Note: the PDK is modified. The flow below ran on IHP SG13G2 with a modified .lib file, in which the cells' delays, pin capacitances and power were randomly rescaled. The results are therefore not those of the original IHP SG13G2. The other PDK files (.lef, .gds, wire RC) are unchanged.

<file path="config.mk">
export PLATFORM = ihp-sg13g2
export DESIGN_NAME = adex_spike_rate_monitor
export DESIGN_NICKNAME = d
export VERILOG_FILES = /design/src/rtl/adex_spike_rate_monitor.sv
export SDC_FILE = /design/constraint.sdc
export NUM_CORES = 1
export LEC_CHECK = 0
export BUFFER_PORTS_ARGS = -buffer_cell sg13g2_buf_2
export CAP_MARGIN = 30
export CORE_MARGIN = 25
export CORE_UTILIZATION = 24
export CTS_BUF_LIST = sg13g2_buf_8
export DETAILED_ROUTE_END_ITERATION = 8
export GPL_TIMING_DRIVEN = 0
export LIB_FILES = /design/modified/sg13g2_stdcell_typ_1p20V_25C.lib
export PLACE_DENSITY_LB_ADDON = 0.05
export SYNTH_ARGS = -nofsm -noshare
export SYNTH_HDL_FRONTEND = slang
export SYNTH_SLANG_ARGS = --single-unit
</file>
<file path="constraint.sdc">
create_clock -name clk -period 1.9 [get_ports clk]
set_input_delay 0.38 -clock clk [delete_from_list [all_inputs] [get_ports clk]]
set_output_delay 0.38 -clock clk [all_outputs]
set_load 0.02 [all_outputs]
</file>
<file path="src/rtl/adex_spike_rate_monitor.sv">
// Windowed spike-rate / ISI / membrane-peak monitor for the AdEx neuron core.
// Each window closes into a 4-byte record streamed out over valid/ready.
module adex_spike_rate_monitor #(
  parameter int WINDOW_CYCLES = 1000,
  parameter int ISI_W         = 16
) (
  input  logic       clk,
  input  logic       rst_n,
  input  logic       en,
  input  logic       spike_in,
  input  logic [7:0] vmem_in,
  output logic [7:0] out_data,
  output logic       out_valid,
  input  logic       out_ready,
  output logic       out_last,
  output logic       overflow
);

  typedef struct packed {
    logic [7:0]       cnt;
    logic [ISI_W-1:0] isi;
    logic [7:0]       peak;
  } rec_t;

  typedef enum logic [2:0] {IDLE, S0, S1, S2, S3} state_t;

  logic             spike_d;
  logic [15:0]      win_cnt;
  logic [7:0]       spike_cnt;
  logic [7:0]       vmem_peak;
  logic [ISI_W-1:0] isi_timer;
  logic [ISI_W-1:0] last_isi;
  logic             first_seen;

  logic             spike_edge;
  logic             win_end;
  logic             load;
  logic [7:0]       cnt_snap;
  logic [7:0]       peak_snap;
  logic [ISI_W-1:0] isi_inc;
  logic [ISI_W-1:0] isi_next;

  rec_t   rec;
  state_t state, state_nxt;

  assign spike_edge = spike_in & ~spike_d & en;
  assign win_end    = en && (win_cnt == 16'(WINDOW_CYCLES - 1));

  // Snapshot values fold in the closing cycle so an edge/sample there lands in this window.
  assign cnt_snap  = (spike_edge && spike_cnt != 8'hFF) ? spike_cnt + 8'd1 : spike_cnt;
  assign isi_inc   = (&isi_timer) ? isi_timer : isi_timer + ISI_W'(1);
  assign isi_next  = (spike_edge && first_seen) ? isi_inc : last_isi;
  assign peak_snap = (vmem_in > vmem_peak) ? vmem_in : vmem_peak;

  always_ff @(posedge clk or negedge rst_n) begin
    if (!rst_n) begin
      spike_d    <= 1'b0;
      win_cnt    <= '0;
      spike_cnt  <= '0;
      vmem_peak  <= '0;
      isi_timer  <= '0;
      last_isi   <= '0;
      first_seen <= 1'b0;
    end else begin
      spike_d  <= spike_in;
      last_isi <= isi_next;
      if (spike_edge) first_seen <= 1'b1;
      if (en) begin
        win_cnt   <= win_end ? '0 : win_cnt + 16'd1;
        spike_cnt <= win_end ? '0 : cnt_snap;
        vmem_peak <= win_end ? '0 : peak_snap;
        isi_timer <= spike_edge ? '0 : isi_inc;
      end
    end
  end

  // A window closing while a record is still in flight is dropped, except when
  // the final byte hands off in that same cycle.
  assign load = win_end && ((state == IDLE) || (state == S3 && out_ready));

  always_ff @(posedge clk or negedge rst_n) begin
    if (!rst_n) begin
      state    <= IDLE;
      rec      <= '0;
      overflow <= 1'b0;
    end else begin
      state <= state_nxt;
      if (load) rec <= {cnt_snap, isi_next, peak_snap};
      if (win_end && !load) overflow <= 1'b1;
    end
  end

  always_comb begin
    state_nxt = state;
    out_valid = 1'b0;
    out_last  = 1'b0;
    out_data  = 8'h00;
    case (state)
      IDLE: if (win_end) state_nxt = S0;
      S0: begin
        out_valid = 1'b1;
        out_data  = rec.cnt;
        if (out_ready) state_nxt = S1;
      end
      S1: begin
        out_valid = 1'b1;
        out_data  = rec.isi[15:8];
        if (out_ready) state_nxt = S2;
      end
      S2: begin
        out_valid = 1'b1;
        out_data  = rec.isi[7:0];
        if (out_ready) state_nxt = S3;
      end
      S3: begin
        out_valid = 1'b1;
        out_last  = 1'b1;
        out_data  = rec.peak;
        if (out_ready) state_nxt = win_end ? S0 : IDLE;
      end
      default: state_nxt = IDLE;
    endcase
  end

endmodule

</file>
<file path="ihp-sg13g2_excerpts/config.mk">
# Some lines of ihp-sg13g2/config.mk
# The design's config.mk overrides what is set with ?=.
export DONT_USE_CELLS += \
sg13g2_lgcp_1 \
sg13g2_sighold \
sg13g2_slgcp_1 \
sg13g2_dfrbp_2
export CORE_MARGIN ?= 17.5
export PLACE_DENSITY ?= 0.65
export MIN_ROUTING_LAYER    ?= Metal2
export MAX_ROUTING_LAYER    ?= Metal5
</file>
<file path="ihp-sg13g2_excerpts/tech.lef">
# Some lines of ihp-sg13g2/lef/sg13g2_tech.lef
LAYER Metal1
  TYPE ROUTING ;
  DIRECTION HORIZONTAL ;
  PITCH 0.42 ;
  WIDTH 0.16 ;
END Metal1
LAYER Metal2
  TYPE ROUTING ;
  DIRECTION VERTICAL ;
  PITCH 0.48 ;
  WIDTH 0.20 ;
END Metal2
LAYER Metal3
  TYPE ROUTING ;
  DIRECTION HORIZONTAL ;
  PITCH 0.42 ;
  WIDTH 0.20 ;
END Metal3
LAYER Metal4
  TYPE ROUTING ;
  DIRECTION VERTICAL ;
  PITCH 0.48 ;
  WIDTH 0.20 ;
END Metal4
LAYER Metal5
  TYPE ROUTING ;
  DIRECTION HORIZONTAL ;
  PITCH 0.42 ;
  WIDTH 0.20 ;
END Metal5
# Some lines of ihp-sg13g2/lef/sg13g2_stdcell.lef
SITE CoreSite
  CLASS CORE ;
  SIZE 0.48 BY 3.78 ;
END CoreSite
</file>
<file path="ihp-sg13g2_excerpts/setRC.tcl">
# Some lines of ihp-sg13g2/setRC.tcl
# kohm/um and pF/um, for estimates until the routed wires are extracted.
set_layer_rc -layer Metal2 -resistance 2.53519E-03 -capacitance 1.69121E-04
set_layer_rc -layer Metal3 -resistance 1.54329E-03 -capacitance 1.82832E-04
set_layer_rc -layer Metal4 -resistance 6.31424E-04 -capacitance 1.66454E-04
set_layer_rc -layer Metal5 -resistance 6.84051E-04 -capacitance 8.57431E-05
set_wire_rc -signal -resistance 2.07259E-03 -capacitance 1.73072E-04
set_wire_rc -clock -resistance 2.48603E-03 -capacitance 1.44812E-04
</file>
<file path="ihp-sg13g2_excerpts/modified/cells.lib">
/* Modified .lib (not the original IHP SG13G2 values) */
/* An excerpt, not the whole library; the values are the modified ones that the flow read. Cells:
   for some kinds of gate, the type with the most total area after synthesis. It also covers part of
   the worst setup path after synthesis. Some of that path's arcs have their delay table, with only
   the index points near the path's slews and loads. Where several tables fit an arc's edges, the
   slowest sets its delay; tables that set no delay on this path are left out. Further tables are
   examples, with their first few index points only. Other cells, attributes and tables are omitted.
   */
/* /design/modified/sg13g2_stdcell_typ_1p20V_25C.lib (modified) */
library (sg13g2_stdcell_typ_1p20V_25C) {
  delay_model : table_lookup;
  capacitive_load_unit (1,pf);
  leakage_power_unit : "1pW";
  time_unit : "1ns";
  voltage_unit : "1V";
  nom_voltage : 1.2;
  power_lut_template (POWER_7x7ds1) {
    variable_1 : input_transition_time;
    variable_2 : total_output_net_capacitance;
  }
  lu_table_template (TIMING_DELAY_7x7ds1) {
    variable_1 : input_net_transition;
    variable_2 : total_output_net_capacitance;
  }
  power_lut_template (passive_POWER_7x1ds1) {
    variable_1 : input_transition_time;
  }
  cell (sg13g2_a21oi_1) {
    area : 9.072;
    cell_leakage_power : 154.544;
    pin (Y) {
      direction : "output";
      function : "!((A1*A2)+B1)";
      timing () {
        related_pin : "A1";
        timing_sense : negative_unate;
        timing_type : combinational;
        cell_rise (TIMING_DELAY_7x7ds1) {
          index_1 ("0.0186, 0.0966");
          index_2 ("0.001, 0.0234, 0.039");
          values ( \
            "0.0426883, 0.16262, 0.24455", \
            "0.0661095, 0.192157, 0.274473" \
          );
        }
      }
    }
    pin (A1) {
      direction : "input";
      capacitance : 0.00343587;
    }
    pin (A2) {
      direction : "input";
      capacitance : 0.00347642;
    }
    pin (B1) {
      direction : "input";
      capacitance : 0.00328125;
    }
  }
  cell (sg13g2_and2_1) {
    area : 9.072;
    cell_leakage_power : 361.914;
    pin (X) {
      direction : "output";
      function : "(A*B)";
    }
    pin (A) {
      direction : "input";
      capacitance : 0.00266969;
    }
    pin (B) {
      direction : "input";
      capacitance : 0.00266293;
    }
  }
  cell (sg13g2_and2_2) {
    area : 10.8864;
    pin (X) {
      direction : "output";
      function : "(A*B)";
      timing () {
        related_pin : "B";
        timing_sense : positive_unate;
        timing_type : combinational;
        cell_rise (TIMING_DELAY_7x7ds1) {
          index_1 ("0.0186, 0.0966");
          index_2 ("0.001, 0.0468");
          values ( \
            "0.0768797, 0.146154", \
            "0.106788, 0.17669" \
          );
        }
      }
    }
    pin (A) {
      direction : "input";
      capacitance : 0.00266557;
    }
    pin (B) {
      direction : "input";
      capacitance : 0.00268088;
    }
  }
  cell (sg13g2_buf_1) {
    area : 7.2576;
    cell_leakage_power : 233.872;
    pin (X) {
      direction : "output";
      function : "A";
    }
    pin (A) {
      direction : "input";
      capacitance : 0.00291977;
    }
  }
  cell (sg13g2_buf_16) {
    area : 45.36;
    pin (X) {
      direction : "output";
      function : "A";
      timing () {
        related_pin : "A";
        timing_sense : positive_unate;
        timing_type : combinational;
        cell_rise (TIMING_DELAY_7x7ds1) {
          index_1 ("0.0186, 0.0966, 0.174");
          index_2 ("0.001, 0.3744");
          values ( \
            "0.0727605, 0.168925", \
            "0.121693, 0.219409", \
            "0.153434, 0.25377" \
          );
        }
      }
    }
    pin (A) {
      direction : "input";
      capacitance : 0.0219944;
    }
  }
  cell (sg13g2_buf_4) {
    area : 14.5152;
    pin (X) {
      direction : "output";
      function : "A";
      timing () {
        related_pin : "A";
        timing_sense : positive_unate;
        timing_type : combinational;
        cell_fall (TIMING_DELAY_7x7ds1) {
          index_1 ("0.0966, 0.174");
          index_2 ("0.001, 0.0936");
          values ( \
            "0.129799, 0.214572", \
            "0.161883, 0.249367" \
          );
        }
      }
    }
    pin (A) {
      direction : "input";
      capacitance : 0.00477577;
    }
  }
  cell (sg13g2_dfrbpq_1) {
    area : 48.9888;
    cell_leakage_power : 1215.03;
    pin (Q) {
      direction : "output";
      function : "IQ";
      timing () {
        related_pin : "CLK";
        timing_sense : non_unate;
        timing_type : rising_edge;
        cell_rise (TIMING_DELAY_7x7ds1) {
          index_1 ("0.0186, 0.0966, 0.174");
          index_2 ("0.001, 0.0234, 0.039");
          values ( \
            "0.186011, 0.263652, 0.315198", \
            "0.230721, 0.309045, 0.360729", \
            "0.261267, 0.339448, 0.391118" \
          );
        }
      }
    }
    pin (CLK) {
      direction : "input";
      capacitance : 0.00246502;
      internal_power () {
        rise_power (passive_POWER_7x1ds1) {
          index_1 ("0.0186, 0.0966");
          values ( \
            "0.0169016, 0.0163106" \
          );
        }
      }
    }
    pin (D) {
      direction : "input";
      capacitance : 0.00126346;
    }
    pin (RESET_B) {
      direction : "input";
      capacitance : 0.00452713;
    }
    ff (IQ,IQN) {
      clear : "RESET_B'";
      clocked_on : "CLK";
      next_state : "D";
    }
  }
  cell (sg13g2_inv_1) {
    area : 5.4432;
    cell_leakage_power : 102.695;
    pin (Y) {
      direction : "output";
      function : "!(A)";
      timing () {
        related_pin : "A";
        timing_sense : negative_unate;
        timing_type : combinational;
        cell_rise (TIMING_DELAY_7x7ds1) {
          index_1 ("0.0186, 0.0966, 0.174");
          index_2 ("0.001, 0.0234");
          values ( \
            "0.0189195, 0.0781051", \
            "0.0366467, 0.117189", \
            "0.0455026, 0.148148" \
          );
        }
      }
    }
    pin (A) {
      direction : "input";
      capacitance : 0.00275275;
    }
  }
  cell (sg13g2_mux2_1) {
    area : 18.144;
    cell_leakage_power : 330.094;
    pin (X) {
      direction : "output";
      function : "(!S*A0)+(S*A1)";
      timing () {
        related_pin : "S";
        timing_sense : negative_unate;
        timing_type : combinational;
        when : "(A0 * !A1)";
        cell_fall (TIMING_DELAY_7x7ds1) {
          index_1 ("0.0186, 0.0966");
          index_2 ("0.001, 0.0234");
          values ( \
            "0.187119, 0.276323", \
            "0.232189, 0.321296" \
          );
        }
      }
      internal_power () {
        related_pin : "S";
        rise_power (POWER_7x7ds1) {
          index_1 ("0.0186, 0.0966, 0.174");
          index_2 ("0.001, 0.0234");
          values ( \
            "0.0120721, 0.0125783", \
            "0.0119506, 0.0124312", \
            "0.0119091, 0.0122955" \
          );
        }
      }
    }
    pin (A0) {
      direction : "input";
      capacitance : 0.00278055;
    }
    pin (A1) {
      direction : "input";
      capacitance : 0.00288461;
    }
    pin (S) {
      direction : "input";
      capacitance : 0.00505031;
    }
  }
  cell (sg13g2_nand2_1) {
    area : 7.2576;
    cell_leakage_power : 214.488;
    pin (Y) {
      direction : "output";
      function : "!(A*B)";
    }
    pin (A) {
      direction : "input";
      capacitance : 0.00375171;
    }
    pin (B) {
      direction : "input";
      capacitance : 0.00387156;
    }
  }
  cell (sg13g2_nand4_1) {
    area : 10.8864;
    pin (Y) {
      direction : "output";
      function : "!(A*B*C*D)";
      timing () {
        related_pin : "D";
        timing_sense : negative_unate;
        timing_type : combinational;
        cell_fall (TIMING_DELAY_7x7ds1) {
          index_1 ("0.0186, 0.0966, 0.174");
          index_2 ("0.001, 0.0234");
          values ( \
            "0.106184, 0.333939", \
            "0.139256, 0.371181", \
            "0.16192, 0.401198" \
          );
        }
      }
    }
    pin (A) {
      direction : "input";
      capacitance : 0.00373234;
    }
    pin (B) {
      direction : "input";
      capacitance : 0.00391344;
    }
    pin (C) {
      direction : "input";
      capacitance : 0.00393779;
    }
    pin (D) {
      direction : "input";
      capacitance : 0.00389914;
    }
  }
  cell (sg13g2_nor2_1) {
    area : 7.2576;
    cell_leakage_power : 151.75;
    pin (Y) {
      direction : "output";
      function : "!(A+B)";
    }
    pin (A) {
      direction : "input";
      capacitance : 0.0031319;
    }
    pin (B) {
      direction : "input";
      capacitance : 0.00300663;
    }
  }
  cell (sg13g2_nor4_2) {
    area : 21.7728;
    pin (Y) {
      direction : "output";
      function : "!(A+B+C+D)";
      timing () {
        related_pin : "A";
        timing_sense : negative_unate;
        timing_type : combinational;
        cell_rise (TIMING_DELAY_7x7ds1) {
          index_1 ("0.0186, 0.0966, 0.174");
          index_2 ("0.001, 0.0468");
          values ( \
            "0.100084, 0.347503", \
            "0.122994, 0.370908", \
            "0.137983, 0.388489" \
          );
        }
      }
    }
    pin (A) {
      direction : "input";
      capacitance : 0.00593165;
    }
    pin (B) {
      direction : "input";
      capacitance : 0.00588867;
    }
    pin (C) {
      direction : "input";
      capacitance : 0.00584222;
    }
    pin (D) {
      direction : "input";
      capacitance : 0.00569999;
    }
  }
  cell (sg13g2_o21ai_1) {
    area : 9.072;
    cell_leakage_power : 243.149;
    pin (Y) {
      direction : "output";
      function : "!((A1+A2)*B1)";
      timing () {
        related_pin : "A1";
        timing_sense : negative_unate;
        timing_type : combinational;
        cell_rise (TIMING_DELAY_7x7ds1) {
          index_1 ("0.0186, 0.0966, 0.174");
          index_2 ("0.001, 0.0234, 0.039");
          values ( \
            "0.0601573, 0.201264, 0.297886", \
            "0.0858135, 0.230429, 0.327305", \
            "0.102496, 0.255389, 0.352619" \
          );
        }
      }
      internal_power () {
        related_pin : "B1";
        rise_power (POWER_7x7ds1) {
          index_1 ("0.0186, 0.0966, 0.174");
          index_2 ("0.001, 0.0234");
          values ( \
            "0.00276182, 0.00359934", \
            "0.00251171, 0.00321443", \
            "0.00275352, 0.00297853" \
          );
        }
      }
    }
    pin (A1) {
      direction : "input";
      capacitance : 0.00316926;
    }
    pin (A2) {
      direction : "input";
      capacitance : 0.00314016;
    }
    pin (B1) {
      direction : "input";
      capacitance : 0.00301705;
    }
  }
  cell (sg13g2_or4_1) {
    area : 14.5152;
    cell_leakage_power : 217.191;
    pin (X) {
      direction : "output";
      function : "(A+B+C+D)";
      timing () {
        related_pin : "A";
        timing_sense : positive_unate;
        timing_type : combinational;
        cell_rise (TIMING_DELAY_7x7ds1) {
          index_1 ("0.0186, 0.0966, 0.174");
          index_2 ("0.001, 0.0234");
          values ( \
            "0.064848, 0.131703", \
            "0.106205, 0.172913", \
            "0.134783, 0.202677" \
          );
        }
      }
    }
    pin (A) {
      direction : "input";
      capacitance : 0.0024067;
    }
    pin (B) {
      direction : "input";
      capacitance : 0.00232235;
    }
    pin (C) {
      direction : "input";
      capacitance : 0.00229188;
    }
    pin (D) {
      direction : "input";
      capacitance : 0.00221553;
    }
  }
  cell (sg13g2_xnor2_1) {
    area : 14.5152;
    cell_leakage_power : 366.162;
    pin (Y) {
      direction : "output";
      function : "!(A^B)";
      timing () {
        related_pin : "A";
        timing_sense : non_unate;
        timing_type : combinational;
        cell_rise (TIMING_DELAY_7x7ds1) {
          index_1 ("0.0186, 0.0966, 0.174");
          index_2 ("0.001, 0.0234");
          values ( \
            "0.0647314, 0.221834", \
            "0.097506, 0.260114", \
            "0.117866, 0.293177" \
          );
        }
      }
    }
    pin (A) {
      direction : "input";
      capacitance : 0.00708346;
    }
    pin (B) {
      direction : "input";
      capacitance : 0.00641127;
    }
  }
}
</file>
Results with the modified .lib:
## After elaboration in Yosys (flattened, before gate mapping)

Cells that the tools add are included.

- Register bits after elaboration: 102
- Latch bits: 0
- Bits in writable memories: 0
- Memory bits (read-only): 0
- Input port bits: 13
- Output and inout bits: 11
- Word-level logic and storage cells: 60
- Memories: 0

- Add/sub/neg operators: 3
- Multipliers: 0
- Divide/modulo/power cells: 0
- $lt $le $gt $ge: 1
- Equality and inequality tests: 11
- Shifts and indexed selects: 0
- Multiplexer cells: 18
- Bitwise gates (word level): 3
- Reduce and logical (&&, ||, !) cells: 12

Operators with widths:

| kind | count |
|---|---|
| $mux 16 | 4 |
| $add 16x1->16 const B | 2 |
| $mux 8 | 4 |
| $pmux 8 s4 | 1 |
| $eq 16x10->1 const B | 1 |
| $reduce_and 16->1 | 1 |
| $mux 3 | 5 |
| $pmux 3 s5 | 1 |
| $ne 2x2->1 const B | 5 |
| $add 8x1->8 const B | 1 |
| $gt 8x8->1 | 1 |
| $ne 8x8->1 const B | 1 |
| $eq 3x2->1 const B | 2 |
| $logic_and 1x1->1 | 6 |
| $reduce_and 5->1 | 1 |
| $reduce_or 4->1 | 1 |
| $eq 3x1->1 const B | 1 |
| $eq 3x3->1 const B | 1 |
| $logic_not 3->1 | 1 |
| $mux 1 | 3 |
| $and 1x1->1 | 2 |
| $logic_not 1->1 | 1 |
| $logic_or 1x1->1 | 1 |
| $not 1->1 | 1 |

## Depth between registers and ports, before layout

- Word-level depth: 6
- Mapped depth: 10
- Depth with buffers taken out: 6

## Worst setup path after synthesis

OpenSTA, ideal clock, no wires.

- Path type: input -> register
- Start: input port en
- End: register rec[28] (netlist name)
- Setup time: 150 ps
- Arrival: 1648 ps
- Required time: 1750 ps
- Slack: 102 ps
- Stages on the path: 9
- Path buffers: 5
- Path through: buf_8 -> nand4_1 -> buf_4 -> nor4_2 -> buf_8 -> and2_2 -> buf_16 -> buf_8 -> mux2_1

- Word-level cells in the longest chain between the ends: 3
- Elaborated cells between the ends (all ways): 5
- Those cells by class: 1 x mux; 1 x bitwise; 3 x reduce/logical

Ends and longest elaborated chain:

| item | RTL line | RTL |
|---|---|---|
| start, declared | 9 | `input logic en,` |
| $and 1x1->1 | 46 | `assign spike_edge = spike_in & ~spike_d & en;` |
| $logic_and 1x1->1 | 50 | `assign cnt_snap = (spike_edge && spike_cnt != 8'hFF) ? spike_cnt + 8'd1 : spike_cnt;` |
| $mux 8 | 50 |  |
| end signal, assigned | 88 | `if (load) rec <= {cnt_snap, isi_next, peak_snap};` |
| end, declared | 43 | `rec_t rec;` |

Parallel ways exist; a longest one is shown, timed or not.
A chain may end at the register's enable or synchronous reset.

## Final worst setup path

- Start: register isi_timer[4]
- End: register rec[16] (netlist name)

- Word-level cells in the longest chain between the ends: 3
- Elaborated cells between the ends (all ways): 4
- Those cells by class: 1 x add/sub; 2 x mux; 1 x reduce/logical

Ends and longest elaborated chain:

| item | RTL line | RTL |
|---|---|---|
| start, declared | 31 | `logic [ISI_W-1:0] isi_timer;` |
| start signal, assigned | 72 | `isi_timer <= spike_edge ? '0 : isi_inc;` |
| $add 16x1->16 / $reduce_and 16->1 (equally long branches) | 51 | `assign isi_inc = (&isi_timer) ? isi_timer : isi_timer + ISI_W'(1);` |
| $mux 16 * | 51 |  |
| $mux 16 * | 52 | `assign isi_next = (spike_edge && first_seen) ? isi_inc : last_isi;` |
| via isi_next[8] | 41 | `logic [ISI_W-1:0] isi_next;` |

Mark *: on every way through the listed nets, which the timed path passes. The rest lies on a longest branch.

## The excerpt's cells in the synthesized netlist

Cells by type:

| library cell | count | total area (sq um) |
|---|---|---|
| dfrbpq_1 | 102 | 4996.9 |
| o21ai_1 | 58 | 526.2 |
| mux2_1 | 27 | 489.9 |
| nand2_1 | 60 | 435.5 |
| a21oi_1 | 36 | 326.6 |
| nand4_1 | 30 | 326.6 |
| xnor2_1 | 15 | 217.7 |
| nor2_1 | 27 | 196.0 |
| inv_1 | 31 | 168.7 |
| buf_1 | 22 | 159.7 |
| and2_1 | 11 | 99.8 |
| buf_16 | 2 | 90.7 |
| buf_4 | 5 | 72.6 |
| nor4_2 | 3 | 65.3 |
| or4_1 | 2 | 29.0 |
| and2_2 | 1 | 10.9 |
| other types (19) | 147 | 1579.8 |
| all cells | 579 | 9791.7 |

## Slew, load and delay along the worst setup path after synthesis

OpenSTA, ideal clock, no wires.

- Path type: input -> register
- Input arrival: 0.3800 ns

Arcs:

| library cell | arc | transitions | input transition (ns) | load capacitance (pF) | arc delay (ns) |
|---|---|---|---|---|---|
| buf_8 | A -> X | rise -> rise | 0.0000 | 0.0322 | 0.0767 |
| nand4_1 | D -> Y | rise -> fall | 0.0372 | 0.0046 | 0.1506 |
| buf_4 | A -> X | fall -> fall | 0.1265 | 0.0276 | 0.1668 |
| nor4_2 | A -> Y | fall -> rise | 0.0510 | 0.0112 | 0.1649 |
| buf_8 | A -> X | rise -> rise | 0.1508 | 0.0383 | 0.1638 |
| and2_2 | B -> X | rise -> rise | 0.0496 | 0.0224 | 0.1212 |
| buf_16 | A -> X | rise -> rise | 0.0567 | 0.0538 | 0.1103 |
| buf_8 | A -> X | rise -> rise | 0.0376 | 0.0472 | 0.1082 |
| mux2_1 | S -> X | rise -> fall | 0.0487 | 0.0013 | 0.2056 |

- Arrival: 1.6481 ns
- Required time: 1.7503 ns
- Slack: 0.1022 ns

Results with the modified .lib:
==> out/qor.log <==
INFO  global_route   grt_pass1_vias=4,718
INFO  pwr            cellInternalPower=7.33mW
INFO  floorplan      die_area=63,500squm
INFO  sta            setup_repair_after_global_routing_missed_its_margin=true
INFO  sta            timing_hold_violations_final=0
INFO  floorplan      floorplan.die.width=252microns
INFO  worst_setup_path required=2110ps
INFO  yosys          ys_seq_area_share=51.0%
INFO  placement      dpl_worst_slack=-1020ps
INFO  sta            fin_worst_hold_slack=162ps
INFO  clock_tree     clkLatencyLatePin=360ps
INFO  yosys          ys_seq_elements=102
INFO  clock_tree     tritoncts.num_buffers=17
INFO  yosys          synth.yosys.warnings=1
INFO  floorplan      io_pins=24
INFO  worst_setup_path setup.worst_path.end_class=flop
INFO  sta            finalClockSkew=9.70ps
INFO  pwr            p_per_area=769nW/um^2
INFO  yosys          syn_area=9790squm
INFO  clock_tree     cts.htree.levels=4
INFO  pwr            power.clock.fraction=19.1%
INFO  routing        antenna_left=0
INFO  floorplan      floorplan.initialDensity=24.3%
INFO  floorplan      chip_height=252microns
INFO  worst_setup_path start_kind=flop
INFO  sta            min_period=1820ps
INFO  placement      buffer_ports.inserted=22
INFO  routing        dr.first_iter.drc_count=270
INFO  finish         layout.nets=714
INFO  placement      detailed_place_hpwl=17,500microns
INFO  global_route   grt_pass1_wl=34,500microns
INFO  finish         diodes=0
INFO  sta            setup_violations=0
INFO  min_path       hold_path_class=in -> reg
INFO  finish         layout-drive-gt1-share=17.3%
INFO  routing        routed-wl-metal3=10,200microns
INFO  worst_setup_path worst_ep_arrival_time=2040ps
INFO  sta            final_critical_path_setup_slack=75.1ps
INFO  routing        routed_length_on_metal4=378microns
INFO  routing        post_dr_wirelength_cell=32.6microns
INFO  pwr            power_switching_share=17.5%
INFO  pwr            worst_ir_drop_vdd=7780uV
INFO  clock_tree     clock-sinks=102
INFO  routing        firstDrtPassIters=4
INFO  sta            fanout_violations=1
INFO  pwr            combPwrFrac=21.0%
INFO  finish         fillcell_total=2,721
INFO  pwr            power.switching=1.56mW
INFO  placement      gp_routability_congestion=0.443
INFO  yosys          postSynthAreaPerCell=16.9squm
INFO  status         violations=fanout limit
INFO  floorplan      core_area=40,300squm
INFO  clock_tree     ctsRootBufferMaster=sg13g2_buf_8
INFO  global_route   grt.total_usage=4.96%
INFO  pwr            share_seq_of_total_power=59.9%
INFO  run            timing.max_cap.violations=0
INFO  routing        number_of_vias_in_the_routed_layout=4,499
INFO  floorplan      rows=53
INFO  worst_setup_path crit_type=reg -> reg
INFO  finish         area_delta_synth_final=18.1%
INFO  floorplan      floorplan.tapcells=0
INFO  sta            worst_slew_margin_rel=81.1%
INFO  clock_tree     max-clock-path-buffers=2
INFO  yosys          synthCells=579
INFO  routing        drt_wl_total=23,100microns
INFO  sta            timing_worst_slew_pin_value=475ps
INFO  yosys          postSynthNetCount=592
INFO  sta            timing.final.max_slew_violations=0
INFO  routing        drc=0
INFO  worst_setup_path critical_path.max_fanout=6
INFO  global_route   grt_overflow=0
INFO  sta            fin_tns_setup=0ps
INFO  yosys          count_of_cell_types_in_the_netlist=35
INFO  clock_tree     clock_slew_seen_by_the_registers_of_the_worst_setup_and_hold_paths=50ps
INFO  yosys          ys.flop_type=sg13g2_dfrbpq_1
INFO  pwr            static_leakage=3020nW
INFO  status         status=finished with violations
INFO  global_route   antenna_violations_before_repair=0
INFO  global_route   grt_max_degree=17
INFO  sta            max_freq=548MHz
INFO  routing        wl_metal2=12,500microns
INFO  clock_tree     tritoncts_clock_tree=done
INFO  sta            fin_crit_sh=96.0%
INFO  routing        post_drt_via_cell_ratio=6.35
synth_stat cells (8+ instances only):
library cell     number  area (sq um)
sg13g2_a21o_1        13           165
sg13g2_nand3_1       42           381
sg13g2_nand2_1       60           435
sg13g2_o21ai_1       58           526
sg13g2_xor2_1         9           131
sg13g2_nand2b_1      14           127
sg13g2_a22oi_1       15           163
sg13g2_buf_2          8          72.6
sg13g2_dfrbpq_1     102          5000
sg13g2_xnor2_1       15           218
sg13g2_mux2_1        27           490
sg13g2_nor3_1         9          81.6
sg13g2_nand4_1       30           327
sg13g2_a21oi_1       36           327
sg13g2_and2_1        11          99.8
sg13g2_nor2b_1       12           109
sg13g2_inv_1         31           169
sg13g2_nor2_1        27           196
sg13g2_buf_1         22           160
path summary, 6_finish.rpt:
check	slack (ps)	start	cells past startpoint	end
setup / recovery	80	isi_timer[4]	7	rec[16]
max in group asynchronous	640	rst_n	4	overflow
setup reg to reg	80	isi_timer[4]	7	rec[16]
hold reg to reg	330	overflow	1	overflow
min in group asynchronous	540	rst_n	2	state[2]
hold / removal	160	spike_in	1	spike_d
stage by stage:
| stage | std cells | util [%] | total power [mW] | instance area (sq um) |
|---|---|---|---|---|
| 3_3_place_gp | 601 | 24.8 | 6.60 | 9990 |
| 6_report | 709 | 28.7 | 8.89 | 11600 |
| 2_1_floorplan | 579 | - | 6.23 | 9790 |
| 5_1_grt | 709 | 28.7 | 9.20 | 11600 |
| 3_5_place_dp | 646 | 25.6 | 6.67 | 10300 |
| 4_1_cts | 695 | 28.0 | 8.63 | 11300 |
critical path, stage by stage (launching register included):
cell and delay, ps:
sg13g2_dfrbpq_2 290, sg13g2_and3_1 130, sg13g2_buf_1 170, sg13g2_nand4_1 460, sg13g2_xnor2_1 230, sg13g2_o21ai_1 170, sg13g2_o21ai_1 80, sg13g2_mux2_1 160
state kept, by name (all words and copies together) (netlist names):
signal	cells
overflow	1
last_isi	16
state	3
vmem_peak	8
win_cnt	16
first_seen	1
isi_timer	16
spike_cnt	8
spike_d	1
rec	32
metal layers:
metal | global-route usage, % | share of wire [%] | vias up
Metal3 | 8.09 | 44 | 75
Metal4 | 0 | 1.6 | 2
Metal5 | 0 | 0.030 | -
Metal1 | - | - | 2348
Metal2 | 12.1 | 54 | 2074
cells by family after synthesis:
kind of cell / after synthesis / share of synthesized area (%)
simple gates: 230 / 21.3
compound gates: 124 / 12.4
flops: 102 / 51.0
buf+inv: 72 / 6.73
mux: 27 / 5.00
xor+xnor: 24 / 3.56
cells in the final DEF, fill, tap and decap left out, types with 2 or more instances in the layout:
cell type	n
sg13g2_dfrbpq_2	16
sg13g2_or2_1	3
sg13g2_a21oi_1	36
sg13g2_o21ai_1	58
sg13g2_nand4_1	30
sg13g2_and3_1	4
sg13g2_mux2_1	27
sg13g2_buf_4	7
sg13g2_or4_1	2
sg13g2_inv_1	40
sg13g2_nand2_2	3
sg13g2_nor2b_2	2
sg13g2_nand2_1	59
sg13g2_dfrbpq_1	86
sg13g2_nor3_1	7
sg13g2_nand2b_1	12
sg13g2_nor2_1	24
sg13g2_nand2b_2	2
sg13g2_a22oi_1	15
sg13g2_buf_8	38
sg13g2_nor3_2	3
sg13g2_xnor2_1	15
sg13g2_nor2_2	4
sg13g2_nand3_1	42
sg13g2_nor4_2	5
sg13g2_and2_1	11
sg13g2_buf_16	5
sg13g2_a21o_1	13
sg13g2_a221oi_1	2
sg13g2_buf_1	76
sg13g2_nor2b_1	10
sg13g2_and4_1	2
sg13g2_xor2_1	9
sg13g2_buf_2	35
power groups by stage:
stage	combinational [mW]	sequential (mW)	clock, mW
after floorplan	0.931	5.29	0
after global placement	1.23	5.36	0
after detailed placement	1.32	5.35	0
after CTS	1.58	5.31	1.74
after global routing	2.00	5.36	1.84
final	1.87	5.33	1.70
cell type report:
| type | instances | area [sq um] | area share [%] |
|---|---|---|---|
| plain buffers | 32 | 450 | 3.89 |
| multi-input cells | 405 | 4210 | 36.4 |
| clock buffers | 17 | 401 | 3.47 |
| inverters | 31 | 181 | 1.57 |
| clock inverters | 10 | 54.4 | 0.471 |
| flip-flops and latches | 102 | 5030 | 43.5 |
| repair buffers | 112 | 1240 | 10.8 |
repair_timing:
| action | in CTS | in global routing |
|---|---|---|
| cloned | 0 | 0 |
| hold buffers | 0 | 0 |
| setup endpoints to repair | 82 | 57 |
| setup buffers | 27 | 19 |
| resized for setup | 69 | 30 |
| pin swaps | 10 | 22 |
Note: power is estimated with default switching activity, not from simulation.
